$ cat src/rtl/mult_div_pkg.sv
// Shared definitions for the sequential signed multiply/divide unit.
//   DEFAULT_WIDTH  operand width used when the unit is not parameterised
//   OP_MULT/OP_DIV encoding of the Op input
//   state_t        controller state encoding
package mult_div_pkg;

  localparam int DEFAULT_WIDTH = 32;

  localparam logic OP_MULT = 1'b0;
  localparam logic OP_DIV  = 1'b1;

  typedef enum logic [2:0] {
    S_IDLE,
    S_MULT,
    S_DIV,
    S_FIX,
    S_DONE
  } state_t;

endpackage

$ cat src/rtl/mult_div_unit.sv
// Sequential signed multiply / divide unit, one result bit per cycle.
//
// Ports:
//   Clk      system clock, rising edge
//   Reset    synchronous active-low reset
//   Start    begin an operation (accepted only in IDLE)
//   Op       0 = signed multiply, 1 = signed divide
//   A, B     multiplicand/dividend and multiplier/divisor
//   Hi, Lo   MULT: product upper/lower half; DIV: remainder/quotient
//   Busy     high whenever the unit is not idle
//   Done     one-cycle completion pulse
//   DivZero  sticky divide-by-zero flag, cleared by the next accepted Start
//
// state  | meaning
// -------+-------------------------------------------------------------
// IDLE   | waiting for Start
// MULT   | unsigned shift-add on operand magnitudes, WIDTH iterations
// DIV    | unsigned restoring division on magnitudes, WIDTH iterations
// FIX    | apply sign correction and load Hi/Lo
// DONE   | one-cycle completion, Done high
module mult_div_unit
  import mult_div_pkg::*;
#(
  parameter int WIDTH = DEFAULT_WIDTH
) (
  input  logic             Clk,
  input  logic             Reset,
  input  logic             Start,
  input  logic             Op,
  input  logic [WIDTH-1:0] A,
  input  logic [WIDTH-1:0] B,
  output logic [WIDTH-1:0] Hi,
  output logic [WIDTH-1:0] Lo,
  output logic             Busy,
  output logic             Done,
  output logic             DivZero
);

  localparam int            CW   = $clog2(WIDTH) + 1;
  localparam logic [CW-1:0] ITER = CW'(WIDTH);

  state_t          state;
  logic [CW-1:0]   count;
  logic            op_q;
  logic            sign_a;
  logic            sign_b;
  // work_hi is one bit wider to hold the adder carry (MULT) and the
  // trial-subtraction borrow (DIV).
  logic [WIDTH:0]  work_hi;
  logic [WIDTH-1:0] work_lo;
  logic [WIDTH-1:0] operand;

  logic [WIDTH-1:0]   abs_a;
  logic [WIDTH-1:0]   abs_b;
  logic [WIDTH:0]     add_sum;
  logic [WIDTH:0]     div_shift;
  logic [WIDTH:0]     div_diff;
  logic [2*WIDTH-1:0] prod;
  logic [2*WIDTH-1:0] prod_fix;
  logic [WIDTH-1:0]   quot_fix;
  logic [WIDTH-1:0]   rem_fix;

  always_comb begin
    // The most negative value maps onto itself, which is the correct
    // unsigned magnitude in WIDTH bits.
    abs_a     = A[WIDTH-1] ? -A : A;
    abs_b     = B[WIDTH-1] ? -B : B;
    add_sum   = work_hi + (work_lo[0] ? {1'b0, operand} : '0);
    div_shift = {work_hi[WIDTH-1:0], work_lo[WIDTH-1]};
    div_diff  = div_shift - {1'b0, operand};
    prod      = {work_hi[WIDTH-1:0], work_lo};
    prod_fix  = (sign_a ^ sign_b) ? -prod : prod;
    quot_fix  = (sign_a ^ sign_b) ? -work_lo : work_lo;
    rem_fix   = sign_a ? -work_hi[WIDTH-1:0] : work_hi[WIDTH-1:0];
  end

  always_ff @(posedge Clk) begin
    if (!Reset) begin
      state   <= S_IDLE;
      count   <= '0;
      op_q    <= 1'b0;
      sign_a  <= 1'b0;
      sign_b  <= 1'b0;
      work_hi <= '0;
      work_lo <= '0;
      operand <= '0;
      Hi      <= '0;
      Lo      <= '0;
      Busy    <= 1'b0;
      Done    <= 1'b0;
      DivZero <= 1'b0;
    end else begin
      case (state)
        S_IDLE: begin
          if (Start) begin
            op_q    <= Op;
            sign_a  <= A[WIDTH-1];
            sign_b  <= B[WIDTH-1];
            Busy    <= 1'b1;
            if (Op == OP_DIV && B == '0) begin
              DivZero <= 1'b1;
              Done    <= 1'b1;
              state   <= S_DONE;
            end else begin
              DivZero <= 1'b0;
              count   <= ITER;
              work_hi <= '0;
              work_lo <= abs_a;
              operand <= abs_b;
              state   <= (Op == OP_DIV) ? S_DIV : S_MULT;
            end
          end
        end
        S_MULT: begin
          // Shift {sum, multiplier} right: product bits enter work_lo from the top.
          work_hi <= {1'b0, add_sum[WIDTH:1]};
          work_lo <= {add_sum[0], work_lo[WIDTH-1:1]};
          count   <= count - 1'b1;
          if (count == CW'(1)) state <= S_FIX;
        end
        S_DIV: begin
          // Borrow set means the trial subtraction failed: restore.
          if (div_diff[WIDTH]) begin
            work_hi <= div_shift;
            work_lo <= {work_lo[WIDTH-2:0], 1'b0};
          end else begin
            work_hi <= div_diff;
            work_lo <= {work_lo[WIDTH-2:0], 1'b1};
          end
          count <= count - 1'b1;
          if (count == CW'(1)) state <= S_FIX;
        end
        S_FIX: begin
          if (op_q == OP_MULT) begin
            Hi <= prod_fix[2*WIDTH-1:WIDTH];
            Lo <= prod_fix[WIDTH-1:0];
          end else begin
            Hi <= rem_fix;
            Lo <= quot_fix;
          end
          Done  <= 1'b1;
          state <= S_DONE;
        end
        S_DONE: begin
          Done  <= 1'b0;
          Busy  <= 1'b0;
          state <= S_IDLE;
        end
        default: begin
          Done  <= 1'b0;
          Busy  <= 1'b0;
          state <= S_IDLE;
        end
      endcase
    end
  end

endmodule
$ cat config.mk
export PLATFORM = asap7
export DESIGN_NAME = mult_div_unit
export DESIGN_NICKNAME = d
export VERILOG_FILES = /design/src/rtl/mult_div_pkg.sv /design/src/rtl/mult_div_unit.sv
export SDC_FILE = /design/constraint.sdc
export NUM_CORES = 1
export LEC_CHECK = 0
export BUFFER_PORTS_ARGS = -buffer_cell BUFx2_ASAP7_75t_R
export CORE_MARGIN = 1.2
export CORE_UTILIZATION = 35
export CORNER = BC
export DETAILED_ROUTE_END_ITERATION = 12
export PLACE_DENSITY = 0.58
export SETUP_SLACK_MARGIN = 2.0
export SYNTH_ARGS = -nofsm -noshare
export SYNTH_HDL_FRONTEND = slang
export SYNTH_SLANG_ARGS = --single-unit
$ cat constraint.sdc
# times in ps, capacitances in fF
create_clock -name Clk -period 830 [get_ports Clk]
set_clock_uncertainty 15 [all_clocks]
set_input_delay 124.5 -clock Clk [delete_from_list [all_inputs] [get_ports Clk]]
set_output_delay 124.5 -clock Clk [all_outputs]
set_load 10 [all_outputs]
* Word level (Yosys, flattened, before mapping)
Cells that the tools add are included.
** Word-level totals
- Bits in registers :: 176
- Input port bits :: 68
- Output and inout bits :: 67
- Word-level logic and storage cells :: 77
** Operators by class
- Add/subtract/negate cells :: 8
- Equal/unequal tests :: 8
- Multiplexer cells :: 30
- Bitwise logic cells :: 4
- Reductions and logical operators :: 14
** Operators by type and width (number)
- $mux W32 :: 9
- $neg A32 Y32 :: 4
- $mux W33 :: 3
- $pmux W33 S3 :: 1
- $pmux W32 S3 :: 1
- $mux W64 :: 1
- $neg A64 Y64 :: 1
- $add A33 B32 Y33 :: 1
- $sub A33 B32 Y33 :: 1
- $logic_not A32 Y1 :: 1
- $mux W6 :: 2
- $pmux W6 S2 :: 1
- $reduce_and A3 Y1 :: 4
- $mux W3 :: 3
- $pmux W3 S3 :: 1
- $eq A3 B2 Y1 const B :: 2
- $eq A6 B1 Y1 const B :: 1
- $ne A2 B2 Y1 const B :: 3
- $reduce_and A2 Y1 :: 3
- $sub A6 B1 Y6 const B :: 1
- $mux W1 :: 5
- $eq A3 B1 Y1 const B :: 1
- $logic_not A3 Y1 :: 1
- $not A1 Y1 :: 3
- 10 further kinds :: 10

* Longest topological paths before layout
Gate-level depths: netlist of the first run.
- Depth in word-level cells :: 5
- Gate-level depth with buffers :: 20
- Mapped depth without buffers :: 14

* Worst setup path before layout of the first run
Ideal clock, no wire load.
- Path kind :: register -> register
- From :: register work_lo[0]
- To :: register work_hi[29]
- Library setup time :: 15.2 ps
- Arrival :: 493.6 ps
- Required time :: 799.8 ps
- Slack :: 306.2 ps
- Cell stages (with the launch flop) :: 21
- Buffers on the path :: 7
- Period minus slack after synthesis :: 523.8 ps
- Cell sequence :: DFFHQNx1 > BUFx2 > BUFx2 > BUFx2 > BUFx2 > BUFx2 > BUFx2 > BUFx2 > NOR2x1 > FAx1 > AO21x1 > AOI221x1 > OA211x2 > OR2x2 > AO21x1 > AOI22x1 > OAI21x1 > AO221x1 > XOR2x2 > AO221x1 > OA211x2
** Between the ends
- Word-level cells in the longest chain between the ends :: 3
** Ends and longest elaborated chain
- from (decl) :: RTL line mult_div_unit.sv:50 : logic [WIDTH-1:0] work_lo;
- from (signal assigned) :: RTL line mult_div_unit.sv:108 : work_lo <= abs_a;
- from (signal assigned) :: RTL line mult_div_unit.sv:117 : work_lo <= {add_sum[0], work_lo[WIDTH-1:1]};
- from (signal assigned) :: RTL line mult_div_unit.sv:125 : work_lo <= {work_lo[WIDTH-2:0], 1'b0};
- $mux W32 :: RTL line mult_div_unit.sv:68 : add_sum = work_hi + (work_lo[0] ? {1'b0, operand} : '0);
- $add A33 B32 Y33 :: RTL line mult_div_unit.sv:68
- $pmux W33 S3 :: RTL line mult_div_unit.sv:93 : case (state)
- to (signal assigned) :: RTL line mult_div_unit.sv:116 : work_hi <= {1'b0, add_sum[WIDTH:1]};
- to (signal assigned) :: RTL line mult_div_unit.sv:124 : work_hi <= div_shift;
- to (signal assigned) :: RTL line mult_div_unit.sv:127 : work_hi <= div_diff;
- to (decl) :: RTL line mult_div_unit.sv:49 : logic [WIDTH:0] work_hi;
No other way between the ends.
A chain may end at the register's enable or synchronous reset.

* Final worst setup path of the first run
- From :: input B[3]
- To :: register work_lo[14]
** Between the ends
- Word-level cells in the longest chain between the ends :: 4
** Ends and longest elaborated chain
- from (decl) :: RTL line mult_div_unit.sv:31 : input logic [WIDTH-1:0] B,
- $logic_not A32 Y1 :: RTL line mult_div_unit.sv:100 : if (Op == OP_DIV && B == '0) begin
- $logic_and A1 B1 Y1 :: RTL line mult_div_unit.sv:100
- $ne A2 B2 Y1 (no line)
- $reduce_and A3 Y1 (no line)
No other way between the ends.

==> results of run 1 <==
## metal layers
metal	global-route usage	wire length, um
M2	0.218	2760
M3	0.180	3210
M4	0.0204	482
M5	0.0171	140
M6	0	0
M7	0	0
## worst reg2reg max path: stages, from the launching register on
cell	delay [ps]
DFFHQNx1	52
INVx1	22
OR3x1	91
NAND2x1	126
AO21x1	104
BUFx3	62
OA211x2	47
AOI211x1	11
## cells in the mapped netlist (all sizes together)
library cell,count
XOR2,48
NAND2,117
OA21,130
OR2,42
NOR3,3
NOR2,59
OA221,1
AOI211,37
OAI21,37
AND3,92
OA211,182
OA31,5
OA222,1
OR4,28
AOI221,6
AOI22,3
MAJ,43
AO211,1
AND2,112
OA22,37
AOI21,16
AND5,12
AO31,2
OAI22,5
INV,159
XNOR2,212
OR3,97
BUF,181
NAND3,3
OA33,3
OR5,13
AO22,12
DFFHQN,176
FA,2
AND4,30
AO221,30
AO32,10
AO21,148
## report_power, final
group          switching, uW  internal [uW]
Sequential               289            524
Combinational           1260           1520
Clock                    188            240
## area by class of cell
type	instances	area, um^2
repair buffers	144	10.7
fillers	3491	442
well taps	246	7.17
multi-input cells	1579	181
flip-flops and latches	176	51.3
inverters	159	6.95
clock buffers	19	6.18
clock inverters	13	4.07
## cell families (layout without fill, tap and decap cells)
family / count (synthesis) / after routing / synth area share
AOI/OAI and AO/OA: 666 / 666 / 0.308
xor gates and xnor gates: 260 / 260 / 0.165
adders and majority gates: 45 / 45 / 0.0240
buffers and inverters: 340 / 335 / 0.0808
DFF: 176 / 176 / 0.203
and+or+nand+nor: 608 / 608 / 0.219
## registers in the layout (all words and copies together) (netlist names)
register  flops
work_hi      33
sign_a        1
count         6
work_lo      32
sign_b        1
Busy          1
Lo           32
DivZero       1
Done          1
state         3
Hi           32
op_q          1
operand      32
## metrics by stage
stage / hold slack [ps] / power (uW)
after CTS: 34.1 / 4000
final: 34.6 / 4020
after global routing: 36.8 / 4140
after detailed placement: 33.9 / 3570
after global placement: 32.8 / 3560
after floorplan: 31.4 / 3310
## worst max-delay path by stage
stage | end | cells after the start | from
2_1_floorplan | work_hi[29]$_SDFFE_PN0P_ | 20 | work_lo[0]$_SDFFE_PN0P_
3_3_place_gp | work_lo[16]$_SDFFE_PN0P_ | 12 | B[3]
3_5_place_dp | work_lo[17]$_SDFFE_PN0P_ | 12 | B[3]
4_1_cts | work_lo[2]$_SDFFE_PN0P_ | 12 | B[3]
5_1_grt | work_lo[5]$_SDFFE_PN0P_ | 12 | B[3]
6_report | work_lo[14]$_SDFFE_PN0P_ | 12 | B[3]
==> impl_metrics.tcl, run 1 <==
set metrics [dict create \
    vias 19700 \
    synth-seq-area-share 0.203 \
    fin_crit_ps 573 \
    grt-ovfl-total 0 \
    fin_nets 2147 \
    numPortBuffers 134 \
    wire_per_inst_um 2.82 \
    cts_tree "done" \
    clk_pin_slew_ps 13 \
    finalNonFillerCells 2336 \
    synth_top_area_share 0.203 \
    tightest_slew_ps 231 \
    core_area_um2 709 \
    grt_pass1_vias 17200 \
    cp_max_fo 38 \
    status "finished clean" \
    fin_ws_ps 257 \
    insertion_delay_ps 71 \
    mostFrequentLayoutCells "XNOR2x2, OA211x2, DFFHQNx1" \
    yosysWarningCount 1 \
    cts_hold_buf 0 \
    min_path_type "flip-flop to flip-flop" \
    p_per_area_nw_per_um2 15100 \
    drv_cap 0 \
    ys_seq_elements 176 \
    r2r_start "state[1]$_SDFFE_PN0P_" \
    worst_hold_startpoint "count[3]$_SDFFE_PN0P_" \
    hpwl_um 4880 \
    cts_made_buffers 17 \
    place_area_um2 257 \
    layout-drive-gt1-share 0.477 \
    r2r_setup_slack_ps 288 \
    synth_cells 2095 \
    dpl.cell_count 2304 \
    antennaDiodeCount 0 \
    dieWidth_um 29.3 \
    path_cells "BUFx2, OR5x1, OR5x1, OR3x1, OR2x2, OR4x1, OR4x1, BUFx3, AO21x1, BUFx3, OA211x2, AOI211x1" \
    die_y_um 29.3 \
    p_leak_uw 0.183 \
    start_util 0.356 \
    avgViaCountPerCell 8.45 \
    critPathCaptureType "flip-flop" \
    crit_family "simple AND/OR/NAND/NOR gates" \
    htreeDepth 4 \
    slew_headroom 0.279 \
    worstHoldEndpoint "count[3]$_SDFFE_PN0P_" \
    slew_violations 0 \
    routed_wl_um 6590 \
    avgSynthCellArea_um2 0.120 \
    netlist_area_um2 252 \
    die-area_um2 856 \
    cp_data_required_time_ps 860 \
    min_period_over_period 0.690 \
    reg2reg_depth 7 \
    cts_buffer_depth 2 \
    setup_viol 0 \
    cpMaxStageDelayCell "AO21x1" \
    cts_root_buf "BUFx8" \
    synth_area_leaders "DFFHQNx1, XNOR2x2, OA211x2, OA21x2, AO21x1" \
    worst-setup-path-type "input port to flip-flop" \
    ant_nets 0 \
    grt.total_usage 0.0897 \
    drc 0 \
    worstPathArrival_ps 602 \
    final_common_cell "XNOR2x2" \
    post-synth-top-area-cell "DFFHQNx1" \
    r2r-end "work_lo[14]$_SDFFE_PN0P_" \
    cts_setup_buffers 0 \
    finalWeightedCongestion 0.576 \
    max_stage_delay_ps 89 \
    ir_drop_v 0.00447 \
    synth_nets 2165 \
    rows 98 \
    tns_ps 0 \
    crit_buf_inv 3 \
    fmax_mhz 1750 \
    hold_depth 2 \
    cts_num_sinks 176 \
    grt_max_degree 79 \
    synth_cell_types 43 \
    ios 135 \
    area_growth_pct 5.83 \
    grt_pass1_wl_um 9800 \
    rsz0062_at_grt "false" \
    cts.repair.resized 0 \
    finalCoreUtilization 0.377 \
    setup.worst_path.start_class "input port" \
    drtIter0Drc 577 \
    first_pass_iters 5 \
    fin_area_um2 267 \
    place_ws_ps 200 \
    finalHoldViolations 0 \
]
(Power assumes the default switching activity.)
==> inputs of run 2 (changes only) <==
- ABC_AREA: default -> 1
- PLACE_DENSITY: 0.58 -> 0.6
- clock period: 830 -> 466 ps (I/O delays scaled with it)
==> run 2 against run 1 <==
Effect of this change:
- sequential share of layout area shrank 1.8 points
- global-route usage grew 0.65 points
- combinational power grew 120%
- via count grew 10%
- hold slack lost 27 ps
- die area grew 9.0%
- register-to-register slack lost 220 ps
- cell count grew 22%
- critical path type is now flip-flop to flip-flop
- largest power group unchanged
==> impl_metrics.tcl, run 2 <==
set metrics [dict create \
    slew_headroom 0.270 \
    grt_pass1_vias 19200 \
    cts.repair.resized 0 \
    min_path_type "input port to flip-flop" \
    fin_nets 2640 \
    crit_family "buffers and inverters" \
    cts_root_buf "BUFx8" \
    path_cells "BUFx3, XOR2x2, INVx1, AOI21x1, INVx1, NAND3x1, OA21x2, XOR2x2, AOI21x1" \
    ios 135 \
    drc 0 \
    grt_pass1_wl_um 11200 \
    cts_setup_buffers 0 \
    top_register "work_hi" \
    cp_max_fo 26 \
    fin_ws_ps 69.4 \
    synth_cell_types 45 \
    cts_hold_buf 0 \
    finalHoldViolations 0 \
    worstHoldEndpoint "operand[0]$_SDFFE_PN0P_" \
    numPortBuffers 134 \
    combPwrFrac 0.750 \
    ys.flop_type "DFFHQNx1" \
    setup_viol 0 \
    antennaDiodeCount 0 \
    finalWeightedCongestion 0.634 \
    hold_depth 3 \
    critPathCaptureType "flip-flop" \
    dieWidth_um 30.5 \
    vias 21700 \
    rows 103 \
    place_area_um2 286 \
    internal_power_uw 3850 \
    whs_ps 7.75 \
    insertion_delay_ps 66 \
    r2r_setup_slack_ps 69 \
    ir_drop_v 0.00814 \
    fin_crit_ps 397 \
    die_y_um 30.5 \
    worst-setup-path-type "flip-flop to flip-flop" \
    final_common_cell "INVx1" \
    place_ws_ps 77.6 \
    cpMaxStageDelayCell "INVx1" \
    post-synth-top-area-cell "DFFHQNx1" \
    cts_tree "done" \
    worstPathArrival_ps 428 \
    status "finished clean" \
    avgViaCountPerCell 7.65 \
    layout-drive-gt1-share 0.273 \
    clkPwrFrac 0.090 \
    fmax_mhz 2520 \
    r2r-end "Hi[13]$_SDFFE_PN0P_" \
    setup.worst_path.start_class "flip-flop" \
    min_period_over_period 0.851 \
    mostFrequentLayoutCells "INVx1, AOI21x1, NOR2x1" \
    reg2reg_depth 9 \
    n_fill_cell 3851 \
    rsz0062_at_grt "false" \
    clk_pin_slew_ps 12 \
    cp_data_required_time_ps 497 \
    swShare 0.528 \
    synth-seq-area-share 0.185 \
    finalCoreUtilization 0.378 \
    first_pass_iters 5 \
    cts_buffer_depth 2 \
    worst_hold_startpoint "B[0]" \
    area_growth_pct 6.53 \
    slew_violations 0 \
    max_stage_delay_ps 94 \
    start_util 0.355 \
    yosysMostFrequentCell "INVx1" \
    tightest_slew_ps 234 \
    netlist_area_um2 277 \
    ys_seq_elements 176 \
    ant_nets 0 \
    r2r_start "sign_a$_SDFFE_PN0P_" \
    largest_reg_flops 33 \
    ys_top_cells_by_count "INVx1, AOI21x1, NOR2x1" \
    wire_per_inst_um 2.66 \
    postSynth.asyncResetShare 0 \
    tns_ps 0 \
    p_per_area_nw_per_um2 27600 \
    grt.total_usage 0.0962 \
    synth_nets 2585 \
    hpwl_um 6240 \
    die-area_um2 933 \
    cts_made_buffers 17 \
    p_leak_uw 0.192 \
    fin_area_um2 295 \
    cts_num_sinks 176 \
    synth_cells 2515 \
    p_sw_uw 4310 \
    drtIter0Drc 296 \
    routed_wl_um 7550 \
    synth_top_area_share 0.185 \
    htreeDepth 4 \
    grt-ovfl-total 0 \
    yosysWarningCount 1 \
    core_area_um2 781 \
    synth_area_leaders "DFFHQNx1, AOI21x1, NOR2x1, OAI21x1, XOR2x2" \
    power.share.sequential 0.160 \
    crit_buf_inv 3 \
    drv_cap 0 \
    avgSynthCellArea_um2 0.110 \
    grt_max_degree 78 \
]
run 2: cell families (layout without fill, tap and decap cells):
family | after synthesis | in the layout | share of synthesized area
buf+inv | 499 | 567 | 0.100
fa+ha+maj | 7 | 7 | 0.00384
simple gates | 783 | 783 | 0.263
flops | 176 | 176 | 0.185
xor+xnor | 184 | 184 | 0.107
compound gates | 866 | 866 | 0.340
run 2: area by class of cell:
class / instances / area (um^2) / share of cell area
clock buffer: 20 / 6.21 / 0.0210
clock inverter: 12 / 3.03 / 0.0103
inverter: 377 / 16.8 / 0.0567
multi-input combinational: 1840 / 198 / 0.671
sequential: 176 / 51.3 / 0.174
tap: 258 / 7.52 / 0.0255
timing repair buffer: 158 / 12.3 / 0.0418
run 2: metal layers:
layer / vias to the layer above / GRT usage / routed length (um)
M3: 1314 / 0.178 / 3380
M5: 4 / 0.0151 / 146
M1: 8287 / - / -
M7: - / 0 / 0
M6: 0 / 0.00165 / 13
M2: 12000 / 0.245 / 3250
M4: 136 / 0.0307 / 755
run 2: through the flow:
step           power (uW)  instances
3_5_place_dp         7380       2808
6_report             8160       2841
5_1_grt              8410       2841
4_1_cts              8110       2840
2_1_floorplan        6840       2515
3_3_place_gp         7360       2808
run 2: power groups by stage:
stage / logic, uW / registers (uW) / clock network (uW)
floorplan: 5710 / 1130 / 0
global placement: 6040 / 1320 / 0
detailed placement: 6060 / 1320 / 0
CTS: 6080 / 1300 / 736
global route: 6330 / 1320 / 756
finish: 6120 / 1310 / 731
run 2: worst max path at each step:
stage,startpoint,endpoint,slack (ps),cells past startpoint
finish,sign_a$_SDFFE_PN0P_,Hi[13]$_SDFFE_PN0P_,69,9
global route,sign_a$_SDFFE_PN0P_,Hi[13]$_SDFFE_PN0P_,56,9
CTS,work_lo[31]$_SDFFE_PN0P_,work_hi[28]$_SDFFE_PN0P_,74,14
detailed placement,sign_a$_SDFFE_PN0P_,Hi[13]$_SDFFE_PN0P_,78,9
global placement,sign_a$_SDFFE_PN0P_,Hi[21]$_SDFFE_PN0P_,75,9
floorplan,work_lo[31]$_SDFFE_PN0P_,work_hi[19]$_SDFFE_PN0P_,148,13
run 2: worst min-delay path, delay by kind of cell:
kind | cells | cell delay (ps)
compound gates | 1 | 7
buf+inv | 2 | 19
==> inputs of run 3 (changes only) <==
- CORE_ASPECT_RATIO: default -> 1.25
==> run 3 against run 2 <==
Effect of this change:
- sequential share of layout area fell by 0.051 points
- design area rose by 0.29%
- die area hardly changed
- combinational power hardly changed
- sequential power hardly changed
- core utilization increased by 0.17 points
- total power fell by 0.55%
- largest cell class unchanged
- highest routed layer unchanged
==> impl_metrics.tcl, run 3 (synthesized netlist as in run 2, its figures left out) <==
set metrics [dict create \
    clk_pin_slew_ps 13 \
    drc 0 \
    hold_depth 3 \
    max_stage_delay_ps 88 \
    vias 21600 \
    grt_pass1_vias 20000 \
    fin_crit_ps 400 \
    worstPathArrival_ps 435 \
    start_util 0.355 \
    grt_use_m3 0.222 \
    cts_setup_buffers 0 \
    numPortBuffers 134 \
    htreeDepth 4 \
    cts_tree "done" \
    final_common_cell "INVx1" \
    grt_pass1_wl_um 11500 \
    cts_buffer_depth 2 \
    use_m2 0.205 \
    reg2reg_depth 9 \
    core_area_um2 780 \
    grt.total_usage 0.0979 \
    r2r_start "sign_a$_SDFFE_PN0P_" \
    die-area_um2 933 \
    critPathCaptureType "flip-flop" \
    drv_cap 0 \
    rsz0062_at_grt "false" \
    hpwl_um 6390 \
    grt_busiest_layer "M3" \
    finalPower_uw 8110 \
    ant_nets 0 \
    dieWidth_um 27.6 \
    cp_data_required_time_ps 500 \
    finalNonFillerCells 2878 \
    top_register "work_hi" \
    m4_usage 0.0196 \
    crit_buf_inv 3 \
    ir_drop_v 0.00872 \
    cts_made_buffers 17 \
    path_cells "BUFx3, XOR2x2, INVx1, AOI21x1, INVx1, NAND3x1, OA21x2, XOR2x2, AOI21x1" \
    worst_hold_startpoint "B[0]" \
    status "finished clean" \
    setup.worst_path.start_class "flip-flop" \
    fmax_mhz 2500 \
    slew_headroom 0.401 \
    tightest_slew_ps 192 \
    cts_num_sinks 176 \
    cp_max_fo 24 \
    first_pass_iters 4 \
    finalWeightedCongestion 0.648 \
    largest_reg_flops 33 \
    mostFrequentLayoutCells "INVx1, AOI21x1, NOR2x1" \
    cpMaxStageDelayCell "INVx1" \
    area_growth_pct 6.84 \
    dpl.cell_count 2846 \
    finalHoldViolations 0 \
    p_per_area_nw_per_um2 27400 \
    worst-setup-path-type "flip-flop to flip-flop" \
    crit_family "buffers and inverters" \
    cts_root_buf "BUFx8" \
    rows 115 \
    setup_viol 0 \
    slew_violations 0 \
    r2r_setup_slack_ps 66 \
    grt_max_degree 58 \
    drtIter0Drc 291 \
    fin_nets 2647 \
    wire_per_inst_um 2.68 \
    r2r-end "Hi[13]$_SDFFE_PN0P_" \
    p_leak_uw 0.192 \
    cts_hold_buf 0 \
    grt-ovfl-total 0 \
    layout-drive-gt1-share 0.275 \
    insertion_delay_ps 69 \
    avgViaCountPerCell 7.52 \
    ios 135 \
    tns_ps 0 \
    min_path_type "input port to flip-flop" \
    routed_wl_um 7710 \
    cts.repair.resized 0 \
    die_y_um 33.9 \
    antennaDiodeCount 0 \
    min_period_over_period 0.859 \
    worstHoldEndpoint "operand[0]$_SDFFE_PN0P_" \
]
-- run 3: worst reg2reg max path, stage delays in order, from the launching register on --
cell	delay, ps
DFFHQNx1	36
BUFx3	28
XOR2x2	72
INVx1	95
AOI21x1	50
INVx1	16
NAND3x1	22
OA21x2	24
XOR2x2	20
AOI21x1	9
-- run 3: final cells by class --
| class | count | area [um^2] |
|---|---|---|
| inverters | 377 | 16.8 |
| flip-flops and latches | 176 | 51.3 |
| clock buffers | 17 | 5.31 |
| fillers | 3951 | 484 |
| clock inverters | 15 | 3.43 |
| multi-input cells | 1840 | 198 |
| well taps | 288 | 8.40 |
| repair buffers | 165 | 12.8 |
-- run 3: metrics by stage --
step                hold WS, ps  cell area (um^2)  utilization  setup WS (ps)
finish                     4.48               296        0.380           65.6
global route               1.88               296        0.380           59.4
floorplan                  20.5               277            -            148
detailed placement         23.5               287        0.369           78.5
global placement           22.0               287        0.369           83.6
CTS                        4.21               296        0.380           72.0
-- run 3: worst max path at each step --
stage,cells after the start,to,startpoint
floorplan,13,work_hi[19]$_SDFFE_PN0P_,work_lo[31]$_SDFFE_PN0P_
global placement,11,Hi[22]$_SDFFE_PN0P_,sign_a$_SDFFE_PN0P_
detailed placement,9,Hi[13]$_SDFFE_PN0P_,sign_a$_SDFFE_PN0P_
CTS,9,Hi[13]$_SDFFE_PN0P_,sign_a$_SDFFE_PN0P_
global route,9,Hi[13]$_SDFFE_PN0P_,sign_a$_SDFFE_PN0P_
finish,9,Hi[13]$_SDFFE_PN0P_,sign_a$_SDFFE_PN0P_
-- run 3: power by group --
group	leakage (uW)	internal (uW)	total, uW	switching [uW]
clock network	0.00700	365	684	319
registers	0.0286	935	1290	355
logic	0.156	2490	6140	3650
-- run 3: per-layer routing --
| metal | share of wire | wire length, um |
|---|---|---|
| M6 | 0.0010 | 8 |
| M3 | 0.53 | 4120 |
| M5 | 0.032 | 249 |
| M4 | 0.069 | 531 |
| M7 | 0 | 0 |
| M2 | 0.36 | 2790 |
